$ cat src/rtl/accumulator_pkg.sv
// Shared types and width helpers for the frame accumulator: FSM state encoding
// and the index/counter widths derived from the frame geometry.
package accumulator_pkg;

  typedef enum logic [1:0] {
    ST_IDLE  = 2'd0,
    ST_ACCUM = 2'd1,
    ST_DUMP  = 2'd2
  } state_e;

  // Bits needed to address one bin of a frame.
  function automatic int bin_w(input int frame_len);
    return (frame_len > 1) ? $clog2(frame_len) : 1;
  endfunction

  // Bits needed to count 0..times completed frames inclusive.
  function automatic int frame_w(input int times);
    return $clog2(times) + 1;
  endfunction

endpackage

$ cat src/rtl/frame_accumulator_if.sv
// Sample-in / dump-out bundle of the frame accumulator. The master side drives
// the i_* controls and consumes the o_* results; the accumulator is the slave.
interface frame_accumulator_if
  import accumulator_pkg::*;
#(
  parameter int DATA_WIDTH       = 16,
  parameter int ACC_WIDTH        = 32,
  parameter int ACCUMULATE_TIMES = 8
) ();

  logic                                 i_start;
  logic                                 i_abort;
  logic                                 i_wr_valid;
  logic [DATA_WIDTH-1:0]                i_wr_data;
  logic                                 o_accum_valid;
  logic                                 i_accum_ready;
  logic [ACC_WIDTH-1:0]                 o_accum_data;
  logic                                 o_accum_last;
  logic                                 o_busy;
  logic [frame_w(ACCUMULATE_TIMES)-1:0] o_frames_done;
  logic                                 o_dropped;
  logic                                 o_sat;

  modport master (
    output i_start, i_abort, i_wr_valid, i_wr_data, i_accum_ready,
    input  o_accum_valid, o_accum_data, o_accum_last, o_busy,
           o_frames_done, o_dropped, o_sat
  );

  modport slave (
    input  i_start, i_abort, i_wr_valid, i_wr_data, i_accum_ready,
    output o_accum_valid, o_accum_data, o_accum_last, o_busy,
           o_frames_done, o_dropped, o_sat
  );

endinterface

$ cat src/rtl/sdp_ram.sv
// Simple dual-port RAM: one write port, one read port with a registered,
// enable-gated output so the read data holds while the consumer stalls.
module sdp_ram #(
  parameter int DEPTH = 32,
  parameter int WIDTH = 32,
  parameter int AW    = 5
) (
  input  logic             clk,
  input  logic             rst_n,
  input  logic             we,
  input  logic [AW-1:0]    waddr,
  input  logic [WIDTH-1:0] wdata,
  input  logic             re,
  input  logic [AW-1:0]    raddr,
  output logic [WIDTH-1:0] rdata
);

  logic [WIDTH-1:0] mem [DEPTH];

  // NOTE: the array has no reset so it maps onto block/distributed RAM;
  // only the output register is cleared, which RAM primitives support.
  always_ff @(posedge clk) begin
    if (we) mem[waddr] <= wdata;
  end

  always_ff @(posedge clk) begin
    if (!rst_n)  rdata <= '0;
    else if (re) rdata <= mem[raddr];
  end

endmodule

$ cat src/rtl/frame_accumulator.sv
// Sums ACCUMULATE_TIMES frames of FRAME_LEN samples bin-by-bin in RAM, then
// streams the bins out over a valid/ready port.
module frame_accumulator
  import accumulator_pkg::*;
#(
  parameter int DATA_WIDTH       = 16,
  parameter int ACC_WIDTH        = 32,
  parameter int FRAME_LEN        = 32,
  parameter int ACCUMULATE_TIMES = 8,
  parameter int SATURATE         = 1
) (
  input logic                 clk,
  input logic                 rst_n,
  frame_accumulator_if.slave  bus
);

  localparam int BW = bin_w(FRAME_LEN);
  localparam int FW = frame_w(ACCUMULATE_TIMES);
  localparam logic [BW-1:0] LAST_BIN   = BW'(FRAME_LEN - 1);
  localparam logic [FW-1:0] LAST_FRAME = FW'(ACCUMULATE_TIMES - 1);

  state_e state_q, state_d;

  logic [BW-1:0]         bin_idx_q;
  logic [FW-1:0]         frames_q;
  logic                  s1_valid_q;
  logic [BW-1:0]         s1_addr_q;
  logic [DATA_WIDTH-1:0] s1_data_q;
  logic                  s1_first_q;
  logic [BW-1:0]         dump_idx_q;
  logic                  dump_rd_done_q;
  logic                  dump_valid_q;
  logic                  dump_last_q;
  logic                  dropped_q;
  logic                  sat_q;

  logic                  accept;
  logic                  frame_end;
  logic                  run_end;
  logic                  beat_ack;
  logic                  dump_rd;
  logic                  dump_end;
  logic                  ram_re;
  logic [BW-1:0]         ram_raddr;
  logic [ACC_WIDTH-1:0]  ram_rdata;
  logic [ACC_WIDTH-1:0]  ram_wdata;
  logic [ACC_WIDTH-1:0]  base;
  logic [ACC_WIDTH:0]    sum;
  logic                  overflow;

  assign accept    = (state_q == ST_ACCUM) && bus.i_wr_valid && !bus.i_abort;
  assign frame_end = accept && (bin_idx_q == LAST_BIN);
  assign run_end   = frame_end && (frames_q == LAST_FRAME);
  assign beat_ack  = dump_valid_q && bus.i_accum_ready;
  assign dump_end  = beat_ack && dump_last_q;
  // A dump read is issued whenever the output slot is empty or being drained,
  // so the registered RAM output doubles as the stall-stable beat register.
  assign dump_rd   = (state_q == ST_DUMP) && !dump_rd_done_q && !bus.i_abort &&
                     (!dump_valid_q || bus.i_accum_ready);

  assign ram_re    = accept || dump_rd;
  assign ram_raddr = (state_q == ST_DUMP) ? dump_idx_q : bin_idx_q;

  // NOTE: every variable gets a default at the top of an always_comb block so
  // no path leaves it unassigned, which would otherwise infer a latch.
  always_comb begin
    state_d = state_q;
    if (bus.i_abort) begin
      state_d = ST_IDLE;
    end else begin
      case (state_q)
        ST_IDLE:  if (bus.i_start) state_d = ST_ACCUM;
        ST_ACCUM: if (run_end)     state_d = ST_DUMP;
        ST_DUMP:  if (dump_end)    state_d = ST_IDLE;
        default:                   state_d = ST_IDLE;
      endcase
    end
  end

  // NOTE: sequential state uses non-blocking assignments so every register
  // samples pre-edge values regardless of block ordering.
  always_ff @(posedge clk) begin
    if (!rst_n) state_q <= ST_IDLE;
    else        state_q <= state_d;
  end

  // Frame 0 overwrites the bin, so no clear pass is needed between runs.
  always_comb begin
    base      = s1_first_q ? '0 : ram_rdata;
    sum       = {1'b0, base} + (ACC_WIDTH + 1)'(s1_data_q);
    overflow  = sum[ACC_WIDTH];
    ram_wdata = sum[ACC_WIDTH-1:0];
    if (overflow && (SATURATE != 0)) ram_wdata = '1;
  end

  always_ff @(posedge clk) begin
    if (accept) begin
      s1_addr_q  <= bin_idx_q;
      s1_data_q  <= bus.i_wr_data;
      s1_first_q <= (frames_q == '0);
    end
  end

  always_ff @(posedge clk) begin
    if (!rst_n) begin
      bin_idx_q      <= '0;
      frames_q       <= '0;
      s1_valid_q     <= 1'b0;
      dump_idx_q     <= '0;
      dump_rd_done_q <= 1'b0;
      dump_valid_q   <= 1'b0;
      dump_last_q    <= 1'b0;
    end else begin
      s1_valid_q <= accept;
      if (bus.i_abort) begin
        bin_idx_q      <= '0;
        frames_q       <= '0;
        dump_idx_q     <= '0;
        dump_rd_done_q <= 1'b0;
        dump_valid_q   <= 1'b0;
        dump_last_q    <= 1'b0;
      end else begin
        if (accept) begin
          bin_idx_q <= frame_end ? '0 : bin_idx_q + BW'(1);
          if (frame_end) frames_q <= frames_q + FW'(1);
        end
        if (dump_rd) begin
          dump_valid_q <= 1'b1;
          dump_last_q  <= (dump_idx_q == LAST_BIN);
          if (dump_idx_q == LAST_BIN) begin
            dump_idx_q     <= '0;
            dump_rd_done_q <= 1'b1;
          end else begin
            dump_idx_q <= dump_idx_q + BW'(1);
          end
        end else if (beat_ack) begin
          dump_valid_q <= 1'b0;
          dump_last_q  <= 1'b0;
        end
        if (dump_end) begin
          frames_q       <= '0;
          dump_rd_done_q <= 1'b0;
        end
      end
    end
  end

  always_ff @(posedge clk) begin
    if (!rst_n) begin
      dropped_q <= 1'b0;
      sat_q     <= 1'b0;
    end else if ((state_q == ST_IDLE) && (state_d == ST_ACCUM)) begin
      dropped_q <= 1'b0;
      sat_q     <= 1'b0;
    end else begin
      if ((state_q == ST_DUMP) && bus.i_wr_valid && !bus.i_abort) dropped_q <= 1'b1;
      if (s1_valid_q && overflow) sat_q <= 1'b1;
    end
  end

  sdp_ram #(
    .DEPTH (FRAME_LEN),
    .WIDTH (ACC_WIDTH),
    .AW    (BW)
  ) u_ram (
    .clk   (clk),
    .rst_n (rst_n),
    .we    (s1_valid_q),
    .waddr (s1_addr_q),
    .wdata (ram_wdata),
    .re    (ram_re),
    .raddr (ram_raddr),
    .rdata (ram_rdata)
  );

  assign bus.o_accum_valid = dump_valid_q;
  assign bus.o_accum_data  = ram_rdata;
  assign bus.o_accum_last  = dump_last_q;
  assign bus.o_busy        = (state_q != ST_IDLE);
  assign bus.o_frames_done = frames_q;
  assign bus.o_dropped     = dropped_q;
  assign bus.o_sat         = sat_q;

endmodule

$ cat src/flat_wrapper.sv
// flat-port wrapper written by rule: the top's interface ports become plain ports
module frame_accumulator_flat import accumulator_pkg::*;
#(
  parameter int DATA_WIDTH       = 16,
  parameter int ACC_WIDTH        = 32,
  parameter int FRAME_LEN        = 32,
  parameter int ACCUMULATE_TIMES = 8,
  parameter int SATURATE         = 1
)
  (clk, rst_n, bus_i_start, bus_i_abort, bus_i_wr_valid, bus_i_wr_data, bus_i_accum_ready, bus_o_accum_valid, bus_o_accum_data, bus_o_accum_last, bus_o_busy, bus_o_frames_done, bus_o_dropped, bus_o_sat);
  frame_accumulator_if #(.DATA_WIDTH(DATA_WIDTH), .ACC_WIDTH(ACC_WIDTH), .ACCUMULATE_TIMES(ACCUMULATE_TIMES)) bus_i ();
  input logic clk;
  input logic rst_n;
  input wire logic [$bits(bus_i.i_start)-1:0] bus_i_start;
  input wire logic [$bits(bus_i.i_abort)-1:0] bus_i_abort;
  input wire logic [$bits(bus_i.i_wr_valid)-1:0] bus_i_wr_valid;
  input wire logic [$bits(bus_i.i_wr_data)-1:0] bus_i_wr_data;
  input wire logic [$bits(bus_i.i_accum_ready)-1:0] bus_i_accum_ready;
  output wire logic [$bits(bus_i.o_accum_valid)-1:0] bus_o_accum_valid;
  output wire logic [$bits(bus_i.o_accum_data)-1:0] bus_o_accum_data;
  output wire logic [$bits(bus_i.o_accum_last)-1:0] bus_o_accum_last;
  output wire logic [$bits(bus_i.o_busy)-1:0] bus_o_busy;
  output wire logic [$bits(bus_i.o_frames_done)-1:0] bus_o_frames_done;
  output wire logic [$bits(bus_i.o_dropped)-1:0] bus_o_dropped;
  output wire logic [$bits(bus_i.o_sat)-1:0] bus_o_sat;
  assign bus_i.i_start = bus_i_start;
  assign bus_i.i_abort = bus_i_abort;
  assign bus_i.i_wr_valid = bus_i_wr_valid;
  assign bus_i.i_wr_data = bus_i_wr_data;
  assign bus_i.i_accum_ready = bus_i_accum_ready;
  assign bus_o_accum_valid = bus_i.o_accum_valid;
  assign bus_o_accum_data = bus_i.o_accum_data;
  assign bus_o_accum_last = bus_i.o_accum_last;
  assign bus_o_busy = bus_i.o_busy;
  assign bus_o_frames_done = bus_i.o_frames_done;
  assign bus_o_dropped = bus_i.o_dropped;
  assign bus_o_sat = bus_i.o_sat;
  frame_accumulator #(.DATA_WIDTH(DATA_WIDTH), .ACC_WIDTH(ACC_WIDTH), .FRAME_LEN(FRAME_LEN), .ACCUMULATE_TIMES(ACCUMULATE_TIMES), .SATURATE(SATURATE)) u_core (.clk(clk), .rst_n(rst_n), .bus(bus_i));
endmodule
$ cat config.mk
export PLATFORM = asap7
export DESIGN_NAME = frame_accumulator_flat
export DESIGN_NICKNAME = d
export VERILOG_FILES = /design/src/rtl/accumulator_pkg.sv /design/src/rtl/frame_accumulator_if.sv /design/src/rtl/sdp_ram.sv /design/src/rtl/frame_accumulator.sv /design/src/flat_wrapper.sv
export SDC_FILE = /design/constraint.sdc
export NUM_CORES = 1
export LEC_CHECK = 0
export BUFFER_PORTS_ARGS = -buffer_cell BUFx4_ASAP7_75t_R
export CAP_MARGIN = 15
export CORE_ASPECT_RATIO = 0.75
export CORE_MARGIN = 1
export CORE_UTILIZATION = 60
export CORNER = WC
export CTS_CLUSTER_DIAMETER = 5
export DETAILED_ROUTE_END_ITERATION = 16
export PLACE_DENSITY_LB_ADDON = 0.08
export SLEW_MARGIN = 15
export SYNTH_ARGS = -nofsm -noshare
export SYNTH_HDL_FRONTEND = slang
export SYNTH_HIERARCHICAL = 1
export SYNTH_MINIMUM_KEEP_SIZE = 0
export SYNTH_SLANG_ARGS = --single-unit
$ cat constraint.sdc
# times in ps, capacitances in fF
create_clock -name clk -period 1395 [get_ports clk]
set_input_delay 139.5 -clock clk [delete_from_list [all_inputs] [get_ports clk]]
set_output_delay 139.5 -clock clk [all_outputs]
set_load 3 [all_outputs]
$ cat asap7_excerpts/config.mk
# Excerpt of asap7/config.mk
# The design's config.mk overrides what is set with ?=.
export DONT_USE_CELLS          = *x1p*_ASAP7* *xp*_ASAP7*
export DONT_USE_CELLS          += SDF* ICG*
export MIN_ROUTING_LAYER       ?= M2
export MIN_CLK_ROUTING_LAYER   ?= M4
export MAX_ROUTING_LAYER       ?= M7
$ cat asap7_excerpts/tech.lef
# Excerpt of asap7/lef/asap7_tech_1x_201209.lef
LAYER M2
  TYPE ROUTING ;
  DIRECTION HORIZONTAL ;
  WIDTH 0.018 ;
  PITCH 0.045 0.036 ;
END M2
LAYER M3
  TYPE ROUTING ;
  DIRECTION VERTICAL ;
  PITCH 0.036 ;
  WIDTH 0.018 ;
END M3
LAYER M4
  TYPE ROUTING ;
  DIRECTION HORIZONTAL ;
  PITCH 0.048 ;
  WIDTH 0.024 ;
END M4
LAYER M5
  TYPE ROUTING ;
  DIRECTION VERTICAL ;
  PITCH 0.048 ;
  WIDTH 0.024 ;
END M5
LAYER M6
  TYPE ROUTING ;
  DIRECTION HORIZONTAL ;
  PITCH 0.064 ;
  WIDTH 0.032 ;
END M6
LAYER M7
  TYPE ROUTING ;
  DIRECTION VERTICAL ;
  PITCH 0.064 ;
  WIDTH 0.032 ;
  TYPE ROUTING ;
  DIRECTION VERTICAL ;
END M7
# Excerpt of asap7/lef/asap7sc7p5t_28_R_1x_220121a.lef
SITE asap7sc7p5t
  CLASS CORE ;
  SIZE 0.054 BY 0.270 ;
END asap7sc7p5t
$ cat asap7_excerpts/setRC.tcl
# Excerpt of asap7/setRC.tcl
# kohm/um and fF/um, for estimates until the routed wires are extracted.
set_layer_rc -layer M2 -resistance 4.62311E-02 -capacitance 1.84542E-01
set_layer_rc -layer M3 -resistance 3.63251E-02 -capacitance 1.53955E-01
set_layer_rc -layer M4 -resistance 2.03083E-02 -capacitance 1.89434E-01
set_layer_rc -layer M5 -resistance 1.93005E-02 -capacitance 1.71593E-01
set_layer_rc -layer M6 -resistance 1.18619E-02 -capacitance 1.76146E-01
set_layer_rc -layer M7 -resistance 1.25311E-02 -capacitance 1.47030E-01
set_wire_rc -signal -resistance 3.23151E-02 -capacitance 1.73323E-01
set_wire_rc -clock -resistance 5.13971E-02 -capacitance 1.44549E-01
$ cat asap7_excerpts/cells.lib
/* Excerpt of the cell library that the flow read, with its values unchanged. Cells: for some kinds
   of gate, the type with the most total area after synthesis of the first run. It also covers part
   of the worst setup path after layout of the first run. Delay tables are given for some arcs of
   that path. The other tables are samples, cut to their first index points. Units and nominal
   conditions, the same in each file, are given once. Everything else is left out. */
/* asap7/lib/NLDM/asap7sc7p5t_AO_RVT_SS_nldm_211120.lib.gz */
library (asap7sc7p5t_AO_RVT_SS_nldm_211120) {
  delay_model : table_lookup;
  capacitive_load_unit (1,ff);
  leakage_power_unit : "1pW";
  time_unit : "1ps";
  voltage_unit : "1V";
  nom_temperature : 100;
  nom_voltage : 0.63;
  operating_conditions (PVT_0P63V_100C) {
    process : 1;
    temperature : 100;
    voltage : 0.63;
  }
  cell (AO21x1_ASAP7_75t_R) {
    area : 0.08748;
    leakage_power () {
      value : 1595.57;
    }
    pin (Y) {
      direction : output;
      function : "(A1 * A2) + (B)";
      max_capacitance : 46.08;
    }
    pin (A1) {
      direction : input;
      capacitance : 0.514506;
    }
    pin (A2) {
      direction : input;
      capacitance : 0.528252;
    }
    pin (B) {
      direction : input;
      capacitance : 0.529141;
    }
  }
}
/* asap7/lib/NLDM/asap7sc7p5t_SEQ_RVT_SS_nldm_220123.lib */
library (asap7sc7p5t_SEQ_RVT_SS_nldm_220123) {
  lu_table_template (delay_template_7x7) {
    variable_1 : input_net_transition;
    variable_2 : total_output_net_capacitance;
  }
  power_lut_template (passive_power_template_7x1) {
    variable_1 : input_transition_time;
  }
  cell (DFFHQNx1_ASAP7_75t_R) {
    area : 0.2916;
    leakage_power () {
      value : 3148.24;
    }
    pin (QN) {
      direction : output;
      function : "IQN";
      max_capacitance : 46.08;
      timing () {
        related_pin : "CLK";
        timing_sense : non_unate;
        timing_type : rising_edge;
        cell_rise (delay_template_7x7) {
          index_1 ("5, 10, 20, 40, 80, 160, 320");
          index_2 ("0.72, 1.44, 2.88, 5.76, 11.52, 23.04, 46.08");
          values ( \
            "68.8935, 76.5347, 89.0468, 110.158, 148.157, 222.098, 369.315", \
            "70.7005, 78.3365, 90.8545, 111.962, 149.964, 223.905, 371.122", \
            "74.3807, 82.0118, 94.5251, 115.641, 153.635, 227.579, 374.803", \
            "81.1795, 88.81, 101.323, 122.435, 160.434, 234.392, 381.591", \
            "91.51, 99.1698, 111.686, 132.8, 170.79, 244.732, 391.961", \
            "106.218, 113.873, 126.389, 147.51, 185.513, 259.439, 406.666", \
            "126.752, 134.408, 146.944, 168.06, 206.058, 280.033, 427.459" \
          );
        }
      }
    }
    pin (CLK) {
      direction : input;
      capacitance : 0.446638;
      internal_power () {
        when : "(!D * !QN)";
        fall_power (passive_power_template_7x1) {
          index_1 ("5, 10, 20");
          values ( \
            "0.451302, 0.449199, 0.445102" \
          );
        }
      }
    }
    pin (D) {
      direction : input;
      capacitance : 0.524726;
    }
    ff (IQN,IQNN) {
      clocked_on : "CLK";
      next_state : "!D";
    }
  }
}
/* asap7/lib/NLDM/asap7sc7p5t_SIMPLE_RVT_SS_nldm_211120.lib.gz */
library (asap7sc7p5t_SIMPLE_RVT_SS_nldm_211120) {
  lu_table_template (delay_template_7x7_x1) {
    variable_1 : input_net_transition;
    variable_2 : total_output_net_capacitance;
  }
  cell (NAND2x1_ASAP7_75t_R) {
    area : 0.08748;
    leakage_power () {
      value : 1019.9;
    }
    pin (Y) {
      direction : output;
      function : "(!A) + (!B)";
      max_capacitance : 46.08;
      timing () {
        related_pin : "B";
        timing_sense : negative_unate;
        timing_type : combinational;
        cell_fall (delay_template_7x7_x1) {
          index_1 ("5, 10, 20, 40, 80, 160, 320");
          index_2 ("0.72, 1.44, 2.88, 5.76, 11.52, 23.04, 46.08");
          values ( \
            "9.04854, 12.295, 18.7377, 31.3295, 56.5121, 106.926, 207.685", \
            "10.6959, 13.9157, 20.2713, 32.9274, 58.1465, 108.504, 209.284", \
            "13.6523, 17.3212, 23.6727, 36.3268, 61.5266, 111.892, 212.49", \
            "17.6222, 22.6604, 30.5918, 43.5317, 68.4885, 118.522, 219.377", \
            "22.5577, 29.4689, 40.4363, 56.6554, 82.4762, 132.469, 232.882", \
            "28.3729, 38.0318, 53.0942, 75.6394, 108.877, 159.779, 261.03", \
            "34.65, 47.8183, 68.7592, 99.8869, 144.873, 213.552, 318.866" \
          );
        }
      }
    }
    pin (A) {
      direction : input;
      capacitance : 0.924899;
    }
    pin (B) {
      direction : input;
      capacitance : 0.924444;
    }
  }
  cell (NOR2x1_ASAP7_75t_R) {
    area : 0.08748;
    leakage_power () {
      value : 1352.53;
    }
    pin (Y) {
      direction : output;
      function : "(!A * !B)";
      max_capacitance : 46.08;
    }
    pin (A) {
      direction : input;
      capacitance : 0.940205;
    }
    pin (B) {
      direction : input;
      capacitance : 0.955654;
    }
  }
}
=== Use of the excerpt's cells after synthesis of the first run ===
{| class="wikitable"
|+ Instances and area
! cell !! number !! area of all instances (um^2)
|-
| DFFHQNx1 || 1100 || 320.760
|-
| AO21x1 || 1068 || 93.429
|-
| NOR2x1 || 1044 || 91.329
|-
| NAND2x1 || 805 || 70.421
|-
| types not in the excerpt (45) || 1933 || 180.821
|-
| all cells || 5950 || 756.760
|}

=== Worst setup path after layout of the first run, arc by arc ===
Loads are pin plus wire capacitance. Wire resistance can move a delay away from a plain table lookup.

* Kind: reg2reg
* Clock arrival at the launching flip-flop: 170.7 ps

{| class="wikitable"
|+ Arcs
! cell !! pins !! edge in and out !! wire delay to the input (ps) !! slew at the input (ps) !! fanout !! load (fF) !! arc delay (ps)
|-
| DFFHQNx1 || CLK to QN || rise to rise || 0.0 || 19.9 || 12 || 8.97 || 136.6
|-
| NAND2x1 || A to Y || rise to fall || 0.4 || 146.0 || 6 || 5.39 || 62.5
|-
| AOI21x1 || A2 to Y || fall to rise || 0.5 || 76.2 || 3 || 8.41 || 81.7
|-
| BUFx6f || A to Y || rise to rise || 0.6 || 136.4 || 61 || 56.75 || 88.0
|-
| BUFx6f || A to Y || rise to rise || 44.6 || 206.4 || 66 || 63.96 || 113.4
|-
| BUFx6f || A to Y || rise to rise || 32.0 || 201.0 || 75 || 70.04 || 105.3
|-
| NAND2x1 || B to Y || rise to fall || 60.3 || 263.1 || 1 || 0.44 || 27.8
|-
| OA211x2 || C to Y || fall to fall || 0.0 || 46.6 || 1 || 0.65 || 66.7
|-
| OR4x1 || D to Y || fall to fall || 0.1 || 26.0 || 1 || 1.66 || 68.4
|-
| AND4x1 || D to Y || fall to fall || 0.3 || 34.9 || 1 || 0.71 || 33.7
|-
| OA21x2 || A2 to Y || fall to fall || 0.1 || 13.1 || 1 || 0.59 || 35.2
|}

* Data arrival time: 1128.9 ps
* Required time: 1545.3 ps
* Setup slack: 416.4 ps

==> results.toml, run 1 <==
[run_status]
status = "finished clean"

[logic_synthesis]
synthesis.area_per_instance_um2 = 0.1272
synth.ff_latch_count = 1100
async_set_or_reset_register_ratio_after_synthesis_pct = 0
postSynthCellCount = 5950
synthesis.area_um2 = 756.8
mappedNetlistNets = 5973
yosys.cell_types.count = 49
synth_ff_type = "DFFHQNx1_ASAP7_75t_R"
synth_warn = 34
synth.yosys.seq_area_share_pct = 42.39

[clock_network]
cts_max_path_buffers = 3
insertion_delay_ps = 172
tritoncts.num_buffers = 117
cts_hold_buf = 0
postCtsSetupRepairBufs = 0
post_cts.resized_instances = 0
cts.clk_slew.worst_paths_ps = 21
clk_root_buffer_cell = "BUFx8_ASAP7_75t_R"
cts-htree-levels = 3
sinks_on_clock_net = 1100
cts_tree = "built"

[critical_path]
worst-endpoint-arrival_ps = 1129
worstPathRequired_ps = 1545
critical_path.endpoint_type = "register"
timing.critical_path.fanout_max = 75
critPathKind = "reg2reg"
critPathLaunchType = "register"

[final_layout]
drive_gt1_share_pct = 18.60
diodes = 0
layout.filler_cells = 6395
final_net_count = 5709
area_growth_synth_to_finish_pct = 4.898

[sta]
fin_ws_ps = 416.4
final_min_period_over_clock_period_pct = 70.15
rsz0062_at_grt = "false"
fin_worst_hold_slack_ps = 39.70
fin_tns_setup_ps = 0
finClkSkew_ps = 20.73
final-max-slew-violation-count = 0
max_slew.worst_pin.slew_ps = 264.3
final_period_minus_worst_setup_slack_ps = 978.6
final-setup-viol-count = 0
slew_headroom_pct = 17.40
hold_viol = 0
timing.fmax_mhz = 1022

[power]
power.density_cell_area_nw_per_um2 = 2504
power_uw = 1988
leakage_power_of_the_design_uw = 10.49
peakVddDrop_mv = 1.244

[placement]
hpwlAfterDp_um = 10280
gp_routability_congestion = 0.5621
portBuffers = 62
pre_cts_worst_setup_slack_ps = 467.3

[route]
drtPass1Iterations = 4
finalWirelength_um = 18190
drc_violation_count_after_routing = 0
vias = 51390
vias_per_cell = 8.463
antenna_violating_nets_post_route = 0
route.detailed.wl_per_inst_um = 2.996
drt_iter0_markers = 1431

[die]
floorplan.die_area_um2 = 1409
die_h_um = 32.76
site_row_count = 113
die_wd_um = 43.01
start_util_pct = 60.60
core-area_um2 = 1249
ios = 63

[global_route]
first_global_vias = 43620
track_usage_pct = 15.05
first_pass_grt_wire_length_um = 26270
overflow = 0
grt_max_degree = 123

[min_path]
worstHoldPathType = "in2reg"

[job]
maxcap_violations = 0
## routing by layer
| layer | vias up | wire length (um) | share of wire (%) | GRT usage (%) |
|---|---|---|---|---|
| M1 | 19370 | - | - | - |
| M2 | 28370 | 7294 | 40 | 39.11 |
| M3 | 3320 | 8316 | 46 | 29.14 |
| M4 | 332 | 2246 | 12 | 3.370 |
| M5 | 2 | 332 | 1.8 | 1.974 |
| M6 | 0 | 3 | 0.016 | 0 |
| M7 | - | 0 | 0 | 0 |
## worst paths after layout
| check | end | startpoint | slack, ps | cells past startpoint |
|---|---|---|---|---|
| max | u_core/u_ram/rdata[18] | u_core/state_q[0] | 416 | 10 |
| min | u_core/s1_data_q[1] | bus_i_wr_data[1] | 40 | 3 |
| max reg2reg | u_core/u_ram/rdata[18] | u_core/state_q[0] | 416 | 10 |
| min reg2reg | u_core/s1_addr_q[0] | u_core/s1_addr_q[0] | 80 | 1 |
## critical path, cell delays in order (launching register included)
cell and delay [ps]:
DFFHQNx1_ASAP7_75t_R 137, NAND2x1_ASAP7_75t_R 62, AOI21x1_ASAP7_75t_R 82, BUFx6f_ASAP7_75t_R 88
BUFx6f_ASAP7_75t_R 113, BUFx6f_ASAP7_75t_R 105, NAND2x1_ASAP7_75t_R 28, OA211x2_ASAP7_75t_R 67
OR4x1_ASAP7_75t_R 68, AND4x1_ASAP7_75t_R 34, OA21x2_ASAP7_75t_R 35
## final cells by class
| class | instances | area [um^2] | share of cell area [%] |
|---|---|---|---|
| Multi-Input combinational cell | 3958 | 373.2 | 47.01 |
| Sequential cell | 1100 | 320.8 | 40.41 |
| Clock buffer | 161 | 46.25 | 5.826 |
| Timing Repair Buffer | 166 | 19.06 | 2.401 |
| Inverter | 343 | 15.25 | 1.921 |
| Clock inverter | 62 | 11.05 | 1.392 |
| Tap cell | 283 | 8.252 | 1.040 |
## synthesized netlist by cell type, drive strengths merged (31+ instances only)
library cell,n,share of area (%)
AND2,97,1.1
AND3,64,0.76
AND4,51,0.69
AO21,1079,12
AO33,128,2.5
BUF,549,6.3
DFFHQN,1100,42
INV,343,2.0
NAND2,806,9.3
NOR2,1050,12
OA21,91,1.2
OA211,272,4.2
OR3,31,0.36
OR4,134,1.8
XNOR2,37,0.79
## kinds of logic (layout without fill, tap and decap cells)
logic type / after synthesis / after routing / share of synthesized area (%)
and+or+nand+nor: 2271 / 2271 / 26.75
AOI/OAI and AO/OA: 1646 / 1646 / 21.68
DFF: 1100 / 1100 / 42.39
buffers and inverters: 892 / 732 / 8.302
xor gates and xnor gates: 39 / 39 / 0.8323
adders and majority gates: 2 / 2 / 0.04431
## power breakdown
part / internal [uW] / switching (uW) / leakage [uW]
combinational: 88.3 / 89.4 / 5.74
clock: 578 / 349 / 1.13
sequential: 831 / 42.1 / 3.63
total: 1500 / 480 / 10.5
## sequential cells by signal, indices dropped and copies added (netlist names), 2 cells and up
signal and count:
u_core/state_q 2, u_core/bus.o_frames_done 4, u_core/u_ram/mem 1024, u_core/u_ram/rdata 32, u_core/dump_idx_q 5, u_core/bin_idx_q 5, u_core/s1_data_q 16, u_core/s1_addr_q 5
## cell usage in the layout, fill, tap and decap left out, types with 5 or more instances in the layout
cell | synthesis | final
OA211x2_ASAP7_75t_R | 272 | 272
OR4x1_ASAP7_75t_R | 134 | 134
OR3x1_ASAP7_75t_R | 31 | 31
OAI21x1_ASAP7_75t_R | 24 | 24
AND4x1_ASAP7_75t_R | 50 | 50
INVx6_ASAP7_75t_R | 0 | 15
AND2x2_ASAP7_75t_R | 96 | 96
INVx2_ASAP7_75t_R | 6 | 7
AO21x1_ASAP7_75t_R | 1068 | 1068
AO33x2_ASAP7_75t_R | 128 | 128
BUFx16f_ASAP7_75t_R | 0 | 112
BUFx3_ASAP7_75t_R | 114 | 10
AO22x1_ASAP7_75t_R | 10 | 10
BUFx8_ASAP7_75t_R | 0 | 9
CKINVDCx5p33_ASAP7_75t_R | 0 | 8
OA21x2_ASAP7_75t_R | 91 | 91
OR2x2_ASAP7_75t_R | 29 | 29
BUFx10_ASAP7_75t_R | 0 | 20
INVx3_ASAP7_75t_R | 1 | 11
AND3x1_ASAP7_75t_R | 63 | 63
NOR2x1_ASAP7_75t_R | 1044 | 1044
INVx1_ASAP7_75t_R | 336 | 335
BUFx5_ASAP7_75t_R | 0 | 31
BUFx2_ASAP7_75t_R | 374 | 39
DFFHQNx1_ASAP7_75t_R | 1100 | 1099
BUFx4f_ASAP7_75t_R | 18 | 11
CKINVDCx6p67_ASAP7_75t_R | 0 | 8
BUFx24_ASAP7_75t_R | 0 | 13
XNOR2x2_ASAP7_75t_R | 34 | 34
INVx5_ASAP7_75t_R | 0 | 11
BUFx6f_ASAP7_75t_R | 25 | 18
AO21x2_ASAP7_75t_R | 11 | 11
NAND2x1_ASAP7_75t_R | 805 | 805
BUFx4_ASAP7_75t_R | 0 | 62
AOI21x1_ASAP7_75t_R | 13 | 13
AO32x1_ASAP7_75t_R | 14 | 14
NOR2x2_ASAP7_75t_R | 6 | 6
INVx8_ASAP7_75t_R | 0 | 5
## stage by stage
step / utilization (%) / area [um^2] / cells
2_1_floorplan: - / 756.8 / 5950
3_3_place_gp: 58.66 / 732.6 / 5832
3_5_place_dp: 58.82 / 734.6 / 5844
4_1_cts: 63.41 / 791.9 / 6067
5_1_grt: 63.57 / 793.8 / 6073
6_report: 63.57 / 793.8 / 6073
No activity file was read; power rests on OpenSTA's default activity.
==> run 2, diff against run 1 <==
--- a/config.mk
+++ b/config.mk
@@ -5,11 +5,12 @@
 export SDC_FILE = /design/constraint.sdc
 export NUM_CORES = 1
 export LEC_CHECK = 0
+export ABC_AREA = 1
 export BUFFER_PORTS_ARGS = -buffer_cell BUFx4_ASAP7_75t_R
 export CAP_MARGIN = 15
 export CORE_ASPECT_RATIO = 0.75
 export CORE_MARGIN = 1
-export CORE_UTILIZATION = 60
+export CORE_UTILIZATION = 57
 export CORNER = WC
 export CTS_CLUSTER_DIAMETER = 5
 export DETAILED_ROUTE_END_ITERATION = 16
==> constraint.sdc (replaced) <==
# times in ps, capacitances in fF
create_clock -name clk -period 810 [get_ports clk]
set_input_delay 81 -clock clk [delete_from_list [all_inputs] [get_ports clk]]
set_output_delay 81 -clock clk [all_outputs]
set_load 3 [all_outputs]
==> run 2 against run 1 <==
  * Wire length grew 12%
  * Clock power is 140% higher
  * Global-route usage decreased by 0.30 points
  * Via count up 10%
  * Critical path depth increased by 2
  * Non-clock buffer count rose by 177
  * First-iteration DRC count decreased by 42%
==> results.toml, run 2 <==
[sta]
rsz0062_at_grt = "false"
timing.fmax_mhz = 1248
max_slew.worst_pin.slew_ps = 275.8
fin_ws_ps = 8.612
final_min_period_over_clock_period_pct = 98.94
finClkSkew_ps = 17.45
hold_viol = 0
final_period_minus_worst_setup_slack_ps = 801.4
final-setup-viol-count = 0
fin_tns_setup_ps = 0
slew_headroom_pct = 13.81
final-max-slew-violation-count = 0

[placement]
placed_instance_count = 6584
portBuffers = 62
pre_cts_worst_setup_slack_ps = 15.58
gp_routability_congestion = 0.6017
hpwlAfterDp_um = 12700

[critical_path]
r2r_setup_slack_ps = 9
critPathKind = "reg2reg"
worst-endpoint-arrival_ps = 921
critical_path.endpoint_type = "register"
worstPathRequired_ps = 930
timing.critical_path.fanout_max = 26
critPathLaunchType = "register"

[logic_synthesis]
largest_family_of_logic_cells_by_synthesized_area = "compound AO/OA/AOI/OAI gates"
mappedNetlistNets = 6553
synth_area_leader_cell = "DFFHQNx1_ASAP7_75t_R"
synthesis.area_per_instance_um2 = 0.1292
synth_ff_type = "DFFHQNx1_ASAP7_75t_R"
synth_compound_gate_area_share_pct = 29.61
yosysTopAreaCellShare_pct = 38.03
yosys.cell_types.count = 36
synth_warn = 34
synth-adder-area-share_pct = 0.02420
synth-simple-area-share_pct = 23.41
postSynthCellCount = 6530
synth.ff_latch_count = 1100
synthesis.area_um2 = 843.5
largest_cells_by_area_after_synthesis = "DFFHQNx1_ASAP7_75t_R 38%, NOR2x1_ASAP7_75t_R 12%, OAI21x1_ASAP7_75t_R 10%"
synth.yosys.seq_area_share_pct = 38.03
synth_xor_area_share_pct = 0.5514
synth.cells.most_frequent = "1187 x NOR2x1_ASAP7_75t_R, 1100 x DFFHQNx1_ASAP7_75t_R, 861 x NAND2x1_ASAP7_75t_R"
synth.most_common_cell = "NOR2x1_ASAP7_75t_R"
async_set_or_reset_register_ratio_after_synthesis_pct = 0

[die]
ios = 63
floorplan.die_area_um2 = 1639
die_wd_um = 46.42
die_h_um = 35.32
core-area_um2 = 1474
site_row_count = 123
start_util_pct = 57.22

[clock_network]
cts-htree-levels = 4
cts.clk_slew.worst_paths_ps = 17
sinks_on_clock_net = 1100
insertion_delay_ps = 152
cts_max_path_buffers = 3
tritoncts.num_buffers = 136
clk_root_buffer_cell = "BUFx16f_ASAP7_75t_R"
cts_tree = "built"

[min_path]
worstHoldPathType = "in2reg"

[power]
peakVddDrop_mv = 2.487
power_uw = 4000
power.density_cell_area_nw_per_um2 = 4370
leakage_power_of_the_design_uw = 13.12

[route]
antenna_violating_nets_post_route = 0
vias_per_cell = 8.251
vias = 56690
drc_violation_count_after_routing = 0
wl_m4_um = 2247
top_signal_layer_used = "M6"
route.m3.wl_um = 9165
route.detailed.wl_per_inst_um = 2.959
finalWirelength_um = 20330
routedLengthm2_um = 8597
drtPass1Iterations = 5
drt_iter0_markers = 826

[final_layout]
top_flop_regs = "u_core/u_ram/mem x1024, u_core/u_ram/rdata x32, u_core/s1_data_q x16"
area_growth_synth_to_finish_pct = 8.514
diodes = 0
flip_flop_count_of_the_largest_register_all_copies_and_words_added = 1024
drive_gt1_share_pct = 22.75
layout.cells.most_common_list = "1187 x NOR2x1_ASAP7_75t_R, 1099 x DFFHQNx1_ASAP7_75t_R, 861 x NAND2x1_ASAP7_75t_R, 775 x OA21x2_ASAP7_75t_R, 732 x OAI21x1_ASAP7_75t_R"
final_net_count = 6482
register_name_with_the_most_flops = "u_core/u_ram/mem"
finalNonFillerCells = 6871
mostFrequentLayoutCell = "NOR2x1_ASAP7_75t_R"

[global_route]
track_usage_pct = 14.75
first_global_vias = 48060
overflow = 0
first_pass_grt_wire_length_um = 29570
grt_max_degree = 69

[run_status]
status = "finished clean"

[job]
maxcap_violations = 0
run 2: changes by cell type after synthesis, moves of 77 or more:
cell	delta
AO21x1_ASAP7_75t_R	-745
OAI21x1_ASAP7_75t_R	+708
OA21x2_ASAP7_75t_R	+684
OA211x2_ASAP7_75t_R	-271
AOI211x1_ASAP7_75t_R	+223
NOR2x1_ASAP7_75t_R	+143
AOI21x1_ASAP7_75t_R	+138
OR4x1_ASAP7_75t_R	-133
AO33x2_ASAP7_75t_R	-128
BUFx2_ASAP7_75t_R	-119
INVx1_ASAP7_75t_R	+91
BUFx3_ASAP7_75t_R	+77
run 2: timing repair:
item	in CTS	in global routing
endpoints found under the hold margin	22	0
resized for setup	0	8
pin swaps	0	0
hold buffers	39	0
setup buffers	2	4
endpoints found under the setup margin	1	143
run 2: power breakdown:
| group | total, uW | internal [uW] | switching [uW] | leakage [uW] |
|---|---|---|---|---|
| combinational | 358 | 147 | 202 | 7.94 |
| clock | 2240 | 1620 | 617 | 1.71 |
| sequential | 1400 | 1350 | 43.8 | 3.47 |
| total | 4000 | 3120 | 864 | 13.1 |
run 2: final cells by class:
| type | instances | area, um^2 |
|---|---|---|
| fill | 7533 | 558.8 |
| multi-input combinational | 4445 | 452.2 |
| sequential | 1100 | 320.8 |
| clock buffer | 187 | 72.55 |
| timing repair buffer | 343 | 33.90 |
| inverter | 433 | 19.76 |
| tap | 308 | 8.981 |
| clock inverter | 55 | 7.130 |
run 2: through the flow:
stage          utilization [%]  hold WS, ps  area, um^2
2_1_floorplan                -        75.63       843.5
3_3_place_gp             56.46        78.00       832.3
3_5_place_dp             56.46        78.53       832.3
4_1_cts                  62.07       0.8199       914.9
5_1_grt                  62.09        13.16       915.3
6_report                 62.09        19.18       915.3
run 2: kinds of logic (layout without fill, tap and decap cells):
family	Yosys count	in the layout
AND/OR/NAND/NOR	2208	2208
AO/OA/AOI/OAI	2207	2207
flip-flops	1100	1100
buffers and inverters	985	1018
XOR/XNOR	29	29
adder cells (fa/ha/maj)	1	1
run 2: final timing paths:
check                       startpoint                  endpoint  cells after the start
hold reg to reg   u_core/bus.o_dropped      u_core/bus.o_dropped                      1
setup / recovery     u_core/s1_first_q  u_core/u_ram/mem[30][28]                     12
setup reg to reg     u_core/s1_first_q  u_core/u_ram/mem[30][28]                     12
hold / removal          bus_i_wr_valid      u_core/bus.o_dropped                      5
run 2: metal layers:
metal / vias to the layer above / GRT usage [%]
M7: - / 0
M6: 0 / 0
M5: 2 / 2.163
M4: 284 / 3.656
M3: 3206 / 27.67
M2: 32120 / 38.74
M1: 21080 / -
run 2: critical path, stage by stage, from the launching register on:
cell and delay [ps]:
DFFHQNx3_ASAP7_75t_R 137, BUFx3_ASAP7_75t_R 61, NAND2x1_ASAP7_75t_R 40, XNOR2x2_ASAP7_75t_R 73, NOR2x2_ASAP7_75t_R 29, AOI21x1_ASAP7_75t_R 24
INVx1_ASAP7_75t_R 35, OAI21x1_ASAP7_75t_R 38, AO21x2_ASAP7_75t_R 83, BUFx2_ASAP7_75t_R 51, NAND3x1_ASAP7_75t_R 47, BUFx3_ASAP7_75t_R 83
OA21x2_ASAP7_75t_R 54
==> run 3, diff against run 2 <==
--- a/config.mk
+++ b/config.mk
@@ -15,9 +15,8 @@
 export CTS_CLUSTER_DIAMETER = 5
 export DETAILED_ROUTE_END_ITERATION = 16
 export PLACE_DENSITY_LB_ADDON = 0.08
+export SKIP_LAST_GASP = 1
 export SLEW_MARGIN = 15
 export SYNTH_ARGS = -nofsm -noshare
 export SYNTH_HDL_FRONTEND = slang
-export SYNTH_HIERARCHICAL = 1
-export SYNTH_MINIMUM_KEEP_SIZE = 0
 export SYNTH_SLANG_ARGS = --single-unit
==> run 3 against run 2 <==
  * First-iteration DRC count is 1.8% higher
  * Non-clock buffer count is 62 higher
  * Sequential power hardly changed
  * Utilization is 1.1 points higher
  * Sequential cell count stayed put
  * Via count is 2.0% higher
  * Highest routed layer unchanged
==> results.toml, run 3 <==
[logic_synthesis]
async_set_or_reset_register_ratio_after_synthesis_pct = 0
synth_warn = 1
synth.ff_latch_count = 1100
synth.most_common_cell = "AOI21x1_ASAP7_75t_R"
synth.yosys.seq_area_share_pct = 38.50
yosysTopAreaCellShare_pct = 38.50
synth_area_leader_cell = "DFFHQNx1_ASAP7_75t_R"
synthesis.area_per_instance_um2 = 0.1300
synthesis.area_um2 = 833.1
mappedNetlistNets = 6432
synth_ff_type = "DFFHQNx1_ASAP7_75t_R"
synth.cells.most_frequent = "1598 x AOI21x1_ASAP7_75t_R, 1100 x DFFHQNx1_ASAP7_75t_R, 809 x AND2x2_ASAP7_75t_R"
yosys.cell_types.count = 37
postSynthCellCount = 6409
largest_cells_by_area_after_synthesis = "DFFHQNx1_ASAP7_75t_R 39%, AOI21x1_ASAP7_75t_R 22%, AND2x2_ASAP7_75t_R 8.5%"

[final_layout]
top_flop_regs = "u_core.u_ram.mem x1024, u_core.u_ram.rdata x32, u_core.s1_data_q x16"
finalNonFillerCells = 6803
register_name_with_the_most_flops = "u_core.u_ram.mem"
final_net_count = 6416
diodes = 0
mostFrequentLayoutCell = "AOI21x1_ASAP7_75t_R"
post_layout_inst_area_um2 = 918.0
drive_gt1_share_pct = 26.01
flip_flop_count_of_the_largest_register_all_copies_and_words_added = 1024
layout.cells.most_common_list = "1598 x AOI21x1_ASAP7_75t_R, 1099 x DFFHQNx1_ASAP7_75t_R, 809 x AND2x2_ASAP7_75t_R, 523 x NOR2x1_ASAP7_75t_R, 498 x OAI21x1_ASAP7_75t_R"
area_growth_synth_to_finish_pct = 10.18

[critical_path]
worstPathRequired_ps = 938
critical_path.endpoint_type = "register"
r2r_cells = 12
critical_path.cell_chain = "BUFx6f, NAND2x1, XOR2x2, NAND2x2, NOR2x2, NAND2x1, AOI21x1, NOR2x1, NOR2x2, NOR2x2, BUFx2, AOI21x1"
critPathKind = "reg2reg"
worst-endpoint-arrival_ps = 932
cp-startpoint = "u_core.s1_first_q"
worst_path_max_delay_cell = "DFFHQNx2_ASAP7_75t_R"
timing.critical_path.fanout_max = 21
r2r_setup_slack_ps = 5
timing.rr.start = "u_core.s1_first_q"
critPathLaunchType = "register"
worst_r2r_endpoint = "u_core.u_ram.mem[10][4]"
slowest_delay_ps = 130
critical_path_depth = 12
worstPathBufferInverterCount = 2
crit_path_end = "u_core.u_ram.mem[10][4]"
critical_path.most_common_cell = "NOR2x2_ASAP7_75t_R"
path_delay_family = "simple AND/OR/NAND/NOR gates"

[power]
relative_contribution_of_the_clock_network_to_total_power_pct = 55.8
peakVddDrop_mv = 2.720
intPower_uw = 3179
power.density_cell_area_nw_per_um2 = 4470
leakage_power_of_the_design_uw = 13.82
part_of_the_power_in_registers_pct = 33.9
p_comb_share_pct = 10.4
power_uw = 4104
switchingPower_uw = 910.5
netSwitchingFraction_pct = 22.19

[global_route]
first_global_vias = 49350
grt_max_degree = 52
overflow = 0
track_usage_pct = 16.27
first_pass_grt_wire_length_um = 31800

[route]
vias = 57800
finalWirelength_um = 22110
drtPass1Iterations = 7
route.detailed.wl_per_inst_um = 3.249
drc_violation_count_after_routing = 0
antenna_violating_nets_post_route = 0
drt_iter0_markers = 841
vias_per_cell = 8.496

[sta]
final-max-slew-violation-count = 0
max_slew.worst_pin.slew_ps = 275.0
timing.fmax_mhz = 1243
final-setup-viol-count = 0
final_min_period_over_clock_period_pct = 99.32
hold_viol = 0
fin_tns_setup_ps = 0
finClkSkew_ps = 16.69
rsz0062_at_grt = "true"
final_period_minus_worst_setup_slack_ps = 804.5
slew_headroom_pct = 14.07

[placement]
placed_instance_count = 6505
portBuffers = 62
place_area_um2 = 832.1
hpwlAfterDp_um = 14160
gp_routability_congestion = 0.6172

[die]
ios = 63
site_row_count = 122
core-area_um2 = 1453
floorplan.die_area_um2 = 1620
die_h_um = 35.11
start_util_pct = 57.33
die_wd_um = 46.15

[clock_network]
clk_root_buffer_cell = "BUFx16f_ASAP7_75t_R"
cts_max_path_buffers = 3
cts.clk_slew.worst_paths_ps = 18
cts_tree = "built"
tritoncts.num_buffers = 135
cts-htree-levels = 4
insertion_delay_ps = 151
sinks_on_clock_net = 1100

[min_path]
worstHoldPathType = "in2reg"
hold_path_depth = 4

[job]
maxcap_violations = 0

[run_status]
status = "finished clean"
-- run 3: worst min-delay path by stage --
stage / from / to / slack, ps
CTS: bus_i_accum_ready / u_core.bus.o_accum_valid / 1
floorplan: u_core.bus.o_dropped / u_core.bus.o_dropped / 76
finish: bus_i_accum_ready / u_core.bus.o_accum_valid / 18
detailed placement: u_core.bus.o_dropped / u_core.bus.o_dropped / 79
global route: bus_i_accum_ready / u_core.bus.o_accum_valid / 5
global placement: u_core.bus.o_sat / u_core.bus.o_sat / 78
-- run 3: power groups by stage --
stage	Sequential (uW)	Clock [uW]	Combinational [uW]
floorplan	1420	0	353
global placement	1430	0	411
detailed placement	1430	0	412
CTS	1390	2290	416
global route	1390	2340	440
finish	1390	2290	425
-- run 3: final cells by class --
cell class,instances,area (um^2)
fillers,7345,535.3
multi-input cells,4288,446.0
flip-flops and latches,1100,320.8
clock buffers,204,75.63
repair buffers,405,40.69
inverters,463,20.85
well taps,306,8.923
clock inverters,37,5.088
-- run 3: worst min-delay path: stages --
cell and delay [ps]:
BUFx2_ASAP7_75t_R 19, BUFx4_ASAP7_75t_R 31, NOR2x1_ASAP7_75t_R 16, OA21x2_ASAP7_75t_R 37
-- run 3: layer usage --
layer | wire (um) | up-vias | GRT usage, %
M6 | 40 | 0 | 0.1757
M5 | 308 | 8 | 1.927
M7 | 0 | - | 0
M3 | 9681 | 3991 | 29.45
M1 | - | 20970 | -
M2 | 8651 | 32520 | 41.63
M4 | 3425 | 319 | 7.011
-- run 3: cells by family (layout without fill, tap and decap cells) --
logic type,after synthesis,after routing,share of synthesized area [%]
compound gates,2589,2589,34.85
xor+xnor,13,13,0.2503
fa+ha+maj,1,1,0.02450
buf+inv,1021,1109,7.989
flops,1100,1100,38.50
simple gates,1685,1685,18.38
-- run 3: timing repair --
item | 4_1_cts | 5_1_grt
hold buffers | 38 | 0
setup endpoints to repair | 0 | 50
resized for setup | 0 | 1
setup buffers | 0 | 12
hold endpoints to repair | 20 | 0
-- run 3: per-stage QoR --
stage	hold WS, ps	worst slack [ps]	util, %
floorplan	76.00	122.1	-
global placement	78.11	24.19	57.26
detailed placement	78.95	25.34	57.26
CTS	1.267	10.18	63.00
global route	4.749	-8.148	63.17
finish	17.55	5.468	63.17
